==> src/rtl/alu_seq.sv <==
// alu_seq: handshaked ALU; single-cycle logic/add/sub/shift ops, WIDTH-cycle shift-add MUL and restoring DIV.
module alu_seq #(
    parameter int WIDTH = 8
) (
    input  logic             clock,
    input  logic             reset,
    input  logic             in_valid,
    output logic             in_ready,
    input  logic [WIDTH-1:0] A,
    input  logic [WIDTH-1:0] B,
    input  logic [3:0]       aluOpcode,
    output logic             out_valid,
    input  logic             out_ready,
    output logic [WIDTH-1:0] aluResult,
    output logic [WIDTH-1:0] aluResultHi,
    output logic             Zero,
    output logic             Carry,
    output logic             Error
);
    localparam int SW = $clog2(WIDTH);
    localparam int CW = $clog2(WIDTH + 1);

    typedef enum logic [1:0] {IDLE, BUSY, DONE} state_t;

    state_t           state;
    logic [WIDTH-1:0] b_r, hi, lo, res, hi_n, lo_n;
    logic [3:0]       op_r;
    logic [CW-1:0]    cnt;
    logic [WIDTH:0]   sum, dif, shl, madd, rem, rem_d;
    logic [SW-1:0]    sh;
    logic             cy, ill, ge, div0, iter;

    assign in_ready  = state == IDLE;
    assign out_valid = state == DONE;
    assign sh        = B[SW-1:0];
    assign ill       = aluOpcode > 4'd9;
    assign div0      = aluOpcode == 4'd4 && B == '0;
    assign iter      = aluOpcode == 4'd3 || (aluOpcode == 4'd4 && !div0);

    always_comb begin
        sum = {1'b0, A} + {1'b0, B};
        dif = {1'b0, A} - {1'b0, B};
        shl = {1'b0, A} << sh;
        case (aluOpcode)
            4'd0:    res = A & B;
            4'd1:    res = A | B;
            4'd2:    res = sum[WIDTH-1:0];
            4'd5:    res = dif[WIDTH-1:0];
            4'd6:    res = ~(A | B);
            4'd7:    res = A ^ B;
            4'd8:    res = shl[WIDTH-1:0];
            4'd9:    res = A >> sh;
            default: res = '0;
        endcase
        cy = aluOpcode == 4'd2 ? sum[WIDTH] :
             aluOpcode == 4'd5 ? dif[WIDTH] :
             aluOpcode == 4'd8 ? shl[WIDTH] : 1'b0;
        // MUL: hi:lo is the product register, lo initially holds the multiplier
        madd  = {1'b0, hi} + (lo[0] ? {1'b0, b_r} : '0);
        // DIV: hi is the partial remainder, lo shifts dividend bits out and quotient bits in
        rem   = {hi, lo[WIDTH-1]};
        ge    = rem >= {1'b0, b_r};
        rem_d = ge ? rem - {1'b0, b_r} : rem;
        hi_n  = op_r == 4'd3 ? madd[WIDTH:1] : rem_d[WIDTH-1:0];
        lo_n  = op_r == 4'd3 ? {madd[0], lo[WIDTH-1:1]} : {lo[WIDTH-2:0], ge};
    end

    always_ff @(posedge clock) begin
        if (reset) begin
            state       <= IDLE;
            b_r         <= '0;
            hi          <= '0;
            lo          <= '0;
            op_r        <= '0;
            cnt         <= '0;
            aluResult   <= '0;
            aluResultHi <= '0;
            Zero        <= 1'b0;
            Carry       <= 1'b0;
            Error       <= 1'b0;
        end else begin
            case (state)
                IDLE: if (in_valid) begin
                    op_r <= aluOpcode;
                    b_r  <= B;
                    lo   <= A;
                    hi   <= '0;
                    cnt  <= '0;
                    if (iter) begin
                        state <= BUSY;
                    end else begin
                        state       <= DONE;
                        aluResult   <= div0 ? '1 : res;
                        aluResultHi <= div0 ? A : '0;
                        Zero        <= div0 ? 1'b0 : res == '0;
                        Carry       <= div0 ? 1'b0 : cy;
                        Error       <= div0 | ill;
                    end
                end
                BUSY: begin
                    hi  <= hi_n;
                    lo  <= lo_n;
                    cnt <= cnt + 1'b1;
                    if (cnt == CW'(WIDTH - 1)) begin
                        state       <= DONE;
                        aluResult   <= lo_n;
                        aluResultHi <= hi_n;
                        Zero        <= lo_n == '0;
                        Carry       <= op_r == 4'd3 && hi_n != '0;
                        Error       <= 1'b0;
                    end
                end
                DONE: if (out_ready) state <= IDLE;
                default: state <= IDLE;
            endcase
        end
    end
endmodule

==> config.mk <==
export PLATFORM = asap7
export DESIGN_NAME = alu_seq
export DESIGN_NICKNAME = d
export VERILOG_FILES = /design/src/rtl/alu_seq.sv
export SDC_FILE = /design/constraint.sdc
export NUM_CORES = 1
export LEC_CHECK = 0
export BUFFER_PORTS_ARGS = -buffer_cell BUFx2_ASAP7_75t_R
export CAP_MARGIN = 20
export CORE_ASPECT_RATIO = 2
export CORE_MARGIN = 1
export CORE_UTILIZATION = 25
export CORNER = TC
export DETAILED_ROUTE_END_ITERATION = 10
export SLEW_MARGIN = 20
export SYNTH_ARGS = -nofsm -noshare
export SYNTH_HDL_FRONTEND = slang
export SYNTH_SLANG_ARGS = --single-unit
export TNS_END_PERCENT = 5
==> constraint.sdc <==
# times in ps, capacitances in fF
create_clock -name clock -period 647 [get_ports clock]
set_input_delay 64.7 -clock clock [delete_from_list [all_inputs] [get_ports clock]]
set_output_delay 64.7 -clock clock [all_outputs]
set_load 3 [all_outputs]
==> results of run 1 <==
-- logic make-up (layout without fill, tap and decap cells) --
logic type	Yosys count	after routing
AOI/OAI and AO/OA	270	270
and+or+nand+nor	232	232
buffers and inverters	159	145
DFF	53	53
adders and majority gates	34	34
xor gates and xnor gates	34	34
-- cell type report --
class / instances / area share [%]
multi-input cells: 570 / 67.9
flip-flops and latches: 53 / 16.5
well taps: 196 / 6.10
inverters: 88 / 4.28
repair buffers: 49 / 3.89
clock buffers: 7 / 1.23
clock inverters: 1 / 0.124
-- cells in the final DEF, fill, tap and decap left out, drive strengths merged, types with 3 or more instances in the layout --
master  instances
INV            89
AO21           67
OA21           56
BUF            56
DFFHQN         53
NAND2          53
OA211          52
AND2           44
OR3            40
MAJ            26
XNOR2          25
NOR2           22
AND3           21
AO221          16
AOI21          16
OR4            15
OAI21          14
OR2            11
AND4           11
XOR2            9
AO22            8
FA              8
AND5            6
AOI211          6
NAND3           5
AO32            5
AO31            4
OA22            4
AOI22           4
OA31            3
OAI22           3
AO211           3
NOR3            3
OA33            3
-- state kept, by name, indices dropped and copies added, names as in the netlist --
| name | count |
|---|---|
| Carry | 1 |
| lo | 8 |
| aluResultHi | 8 |
| state | 2 |
| cnt | 4 |
| b_r | 8 |
| op_r | 4 |
| Zero | 1 |
| aluResult | 8 |
| Error | 1 |
| hi | 8 |
-- path summary, 6_finish.rpt --
path | from | slack, ps | to | cells past startpoint
max | B[2] | 179 | aluResult[6] | 12
min | out_ready | 43 | state[1] | 3
max reg2reg | state[0] | 182 | aluResult[0] | 8
min reg2reg | Zero | 67 | Zero | 1
-- per-layer routing --
metal / vias to the layer above / track usage [%]
M1: 2728 / -
M2: 4051 / 11.0
M3: 322 / 19.3
M4: 90 / 0.779
M5: 0 / 3.67
M6: 0 / 0
M7: - / 0
-- critical path, stage by stage --
cell and delay, ps:
BUFx2 54, INVx1 63, MAJx2 46, MAJx2 30
MAJx2 29, MAJx2 30, FAx1 52, OA211x2 36
OA211x2 38, OAI21x1 10, OA211x2 28, OA21x2 21
-- report_power, final --
part / switching, W / internal (W)
clock network: 0.0000338 / 0.0000356
logic: 0.0000811 / 0.0000716
registers: 0.0000100 / 0.000107
total: 0.000125 / 0.000214
-- metrics by stage --
step / total power [W] / setup slack, ps / hold WS (ps) / area, um^2 / instances
after detailed placement: 0.000272 / 124 / 64.6 / 92.4 / 956
after global placement: 0.000272 / 129 / 65.7 / 92.4 / 956
after CTS: 0.000339 / 182 / 41.1 / 93.7 / 964
after floorplan: 0.000250 / 135 / 59.0 / 88.6 / 782
after global routing: 0.000348 / 166 / 42.5 / 93.7 / 964
final: 0.000339 / 179 / 43.0 / 93.7 / 964
==> metrics, run 1 <==
Synth cell types 47; type of the worst setup path in2reg; grt ovf 0; largest net degree at the start of global routing 30; Max Buffers Root-to-Sink 2; minimum clock period 468 ps; Die Y about 29 um; kind of start point of the critical path primary input; prevailing post-synth register cell DFFHQNx1; area share of the largest cell type after synthesis 17.4%; RSZ-0062 raised after global routing false; root buf cell BUFx8; period utilisation layout 72.3%; antenna fix cells 0; GP Congestion 0.596; final setup violation count 0; drc violations 0; ranking of synthesized cells by area DFFHQNx1 (17%), OA211x2 (6.8%), OA21x2 (6.5%); Layout Nets 799; Core ar. approximately 350 um^2; Cell Area, Synth 88.6 um^2; Critical Path End Type flip-flop; TNS Setup 0 ps; Post-synth top cells INVx1 (81), AO21x1 (65), BUFx2 (59); Slew headroom 38.5%; HP Class in2reg; Max Clk Rate 2140 MHz; cells after synthesis 782; die extent in x 15.3 um; Worst VDD drop 1.17 mV; DR iter-0 viols ~170; CTS tree done; H-tree Lvls 2; Clock Latency Late Sink ~52 ps; final clock skew between 3 and 4 ps; simple-gate share of the synthesized area 24.2%; Global Route Usage Sum 7.36%; via/cell ratio 7.46; maxcap violations 0; Port-buffer cells 44; Worst-Margin Slew 197 ps; synthesis-to-finish area growth 5.76%; final wirelength 2.67 mm; per-cell routed wire length 2.76 um; Vias a little over 7000; top sig layer M5; #FFs+latches synth 53; FFs w/ async S/R, synth 0%; Initial Util 25.2%; 1st-pass router iterations 4; layout cell share with drive strength beyond 1 between 30% and 40%; Clock Sinks 53; global-route wire length before repair between 3 and 4 mm; Ports 45; sequential area share after synthesis 17.4%; area of the multi-input gates about 64 um^2; Final Hold Viols 0; die area 438 um^2; critical path arrival 508 ps; CP Max Fanout 24; half-perimeter wire length after placement 2.21 mm; largest family of logic cells by synthesized area compound AO/OA/AOI/OAI gates; Crit path required time 687 ps; outcome complete, no violations; fillers 1577; Max Slew Vio Count 0; leakage 79.1 nW; count leader, synth INVx1; Syn Area/Cell 0.113 um^2; register clock-pin slew on the reported worst setup and hold paths 19 ps; Compound-Gate Fraction of Synth Area around 36%; WL M2 706 um; row count 98; register area 15.5 um^2; XOR/XNOR share of the synthesized area 6.20%; post-synth top area cell DFFHQNx1; M4 routed WL between 100 and 150 um; M3 WL 1.67 mm; post-CTS sizing 0; Routed Antenna Nets 0; Hold-fix buffers, CTS 0; synth warn 1; Cell Pwr Density 3620 nW/um^2; Setup Fix Bufs, Post-CTS 0; Mapped Nets 814; Final Util 26.7%; Num CTS Buffers 5; adder-cell share of the synthesized area 5.69%; vias in the first global route 6694
No activity file was read; power rests on OpenSTA's default activity.
==> run 2, diff against run 1 <==
--- a/config.mk
+++ b/config.mk
@@ -5,6 +5,7 @@
 export SDC_FILE = /design/constraint.sdc
 export NUM_CORES = 1
 export LEC_CHECK = 0
+export ABC_AREA = 1
 export BUFFER_PORTS_ARGS = -buffer_cell BUFx2_ASAP7_75t_R
 export CAP_MARGIN = 20
 export CORE_ASPECT_RATIO = 2
==> constraint.sdc (replaced) <==
# times in ps, capacitances in fF
create_clock -name clock -period 440 [get_ports clock]
set_input_delay 44 -clock clock [delete_from_list [all_inputs] [get_ports clock]]
set_output_delay 44 -clock clock [all_outputs]
set_load 3 [all_outputs]
==> metrics, run 2 <==
M4 routed WL 65 um; drc violations 0; largest net degree at the start of global routing 34; CP cell instances INVx1 -> NAND2x1 -> OAI21x1 -> AOI21x1 -> OAI21x1 -> AOI21x1 -> NOR2x1 -> OAI21x1 -> NOR2x1 -> NAND2x1 -> OAI21x1 -> AOI21x1; die extent in x approximately 15 um; worst path buffer plus inverter count 1; Hold-fix buffers, CTS 0; 1st-pass router iterations 4; H-tree Lvls 2; final setup violation count 0; HP Class in2reg; Max Slew Vio Count 0; Max Clk Rate 2520 MHz; Slew headroom 52.4%; Global Route Usage Sum 6.56%; synthesis-to-finish area growth 9.27%; per-cell routed wire length 2.25 um; Die Y 28.1 um; final worst slack 43.7 ps; Power, Total 0.000533 W; Worst-Margin Slew 152 ps; ranking of synthesized cells by area DFFHQNx1 (18%), NAND2x1 (11%), AO21x1 (10%); Syn Area/Cell 0.107 um^2; Post-synth top cells INVx1 (110), NAND2x1 (103), AO21x1 (101); RSZ-0062 raised after global routing false; area share of the largest cell type after synthesis 18.1%; TNS Setup 0 ps; minimum clock period 396 ps; Setup Fix Bufs, Post-CTS 0; FFs w/ async S/R, synth 0%; Crit path top cell by count OAI21x1; #FFs+latches synth 53; post-CTS sizing 0; Critical Path End Type flip-flop; CP max-delay cell DFFHQNx1; half-perimeter wire length after placement 1.99 mm; Core ar. 337 um^2; final clock skew 3.99 ps; M3 WL 1.48 mm; register clock-pin slew on the reported worst setup and hold paths 22 ps; global-route wire length before repair 3.44 mm; CTS tree done; outcome complete, no violations; Num CTS Buffers 5; CP Max Fanout 12; sequential area share after synthesis 18.1%; synth warn 1; grt ovf 0; critical path's top delay family compound AO/OA/AOI/OAI gates; most frequent cells in the layout INVx1 (110), NAND2x1 (103), AO21x1 (101), NOR2x1 (78), AOI21x1 (59); Cell Pwr Density 5710 nW/um^2; Routed Antenna Nets 0; Layout Nets 857; Final Hold Viols 0; cells after synthesis 795; Crit path required time 480 ps; antenna fix cells 0; GP Congestion around 0.56; Synth cell types 36; post-synth top area cell DFFHQNx1; Mapped Nets 827; crit-path max cell delay 80 ps; most common cell after layout, fill and taps aside INVx1; count leader, synth INVx1; maxcap violations 0; Worst VDD drop 1.58 mV; Clock Latency Late Sink 52 ps; final wirelength 2.29 mm; vias in the first global route 6380; critical path arrival approximately 440 ps; layout cell share with drive strength beyond 1 24.8%; type of the worst setup path reg2reg; root buf cell BUFx8; Vias 6570; Clock Sinks 53; via/cell ratio 6.45; Port-buffer cells 44; die area 424 um^2; Cell Area, Synth approximately 85 um^2; WL M2 670 um; DR iter-0 viols 102; Setup WS pre-CTS about 8.3 ps; kind of start point of the critical path flip-flop; period utilisation layout 90.1%; row count 96; Max Buffers Root-to-Sink 2; Initial Util 25.3%; prevailing post-synth register cell DFFHQNx1; Ports 45; leakage 76.3 nW
## run 2: cell families (layout without fill, tap and decap cells)
family                   count (synthesis)  count (layout)  synth area share (%)
buffers and inverters                  160             191                  10.8
adder cells (fa/ha/maj)                  8               8                  1.91
AO/OA/AOI/OAI                          269             269                  34.6
XOR/XNOR                                24              24                  4.50
AND/OR/NAND/NOR                        281             281                  30.1
flip-flops                              53              53                  18.1
## run 2: path summary, 6_finish.rpt
kind / cells after the start / from / slack, ps / endpoint
worst min-delay path: 4 / in_valid / 34 / state[0]
worst max-delay path: 12 / hi[0] / 44 / Carry
worst max register to register: 12 / hi[0] / 44 / Carry
worst min register to register: 1 / aluResultHi[6] / 62 / aluResultHi[6]
## run 2: final cells by class
class,count,area (um^2)
multi-input combinational,582,60.8
inverter,122,5.61
clock buffer,6,1.08
clock inverter,2,0.146
timing repair buffer,61,4.69
sequential,53,15.5
fill,1625,244
tap,192,5.60
## run 2: per-stage QoR
| stage | instances | util (%) | hold WS (ps) | instance area (um^2) |
|---|---|---|---|---|
| 2_1_floorplan | 795 | - | 58.8 | 85.5 |
| 3_3_place_gp | 1010 | 27.3 | 62.0 | 92.1 |
| 3_5_place_dp | 1010 | 27.3 | 61.9 | 92.1 |
| 4_1_cts | 1018 | 27.7 | 34.3 | 93.4 |
| 5_1_grt | 1018 | 27.7 | 33.5 | 93.4 |
| 6_report | 1018 | 27.7 | 34.0 | 93.4 |
## run 2: tightest hold or removal path, stage by stage
cell and delay, ps:
BUFx2 16, INVx1 11, AO21x1 20, AOI211x1 10
## run 2: metal layers
metal | part of all wire, % | GRT usage (%)
M2 | 29 | 10.1
M3 | 65 | 18.1
M4 | 2.8 | 0.521
M5 | 3.3 | 2.01
M6 | 0 | 0
M7 | 0 | 0
## run 2: where the power goes
| part | internal, W | leakage, nW | switching, W |
|---|---|---|---|
| logic | 0.000101 | 62.8 | 0.000154 |
| clock network | 0.0000503 | 1.65 | 0.0000502 |
| registers | 0.000164 | 11.9 | 0.0000135 |
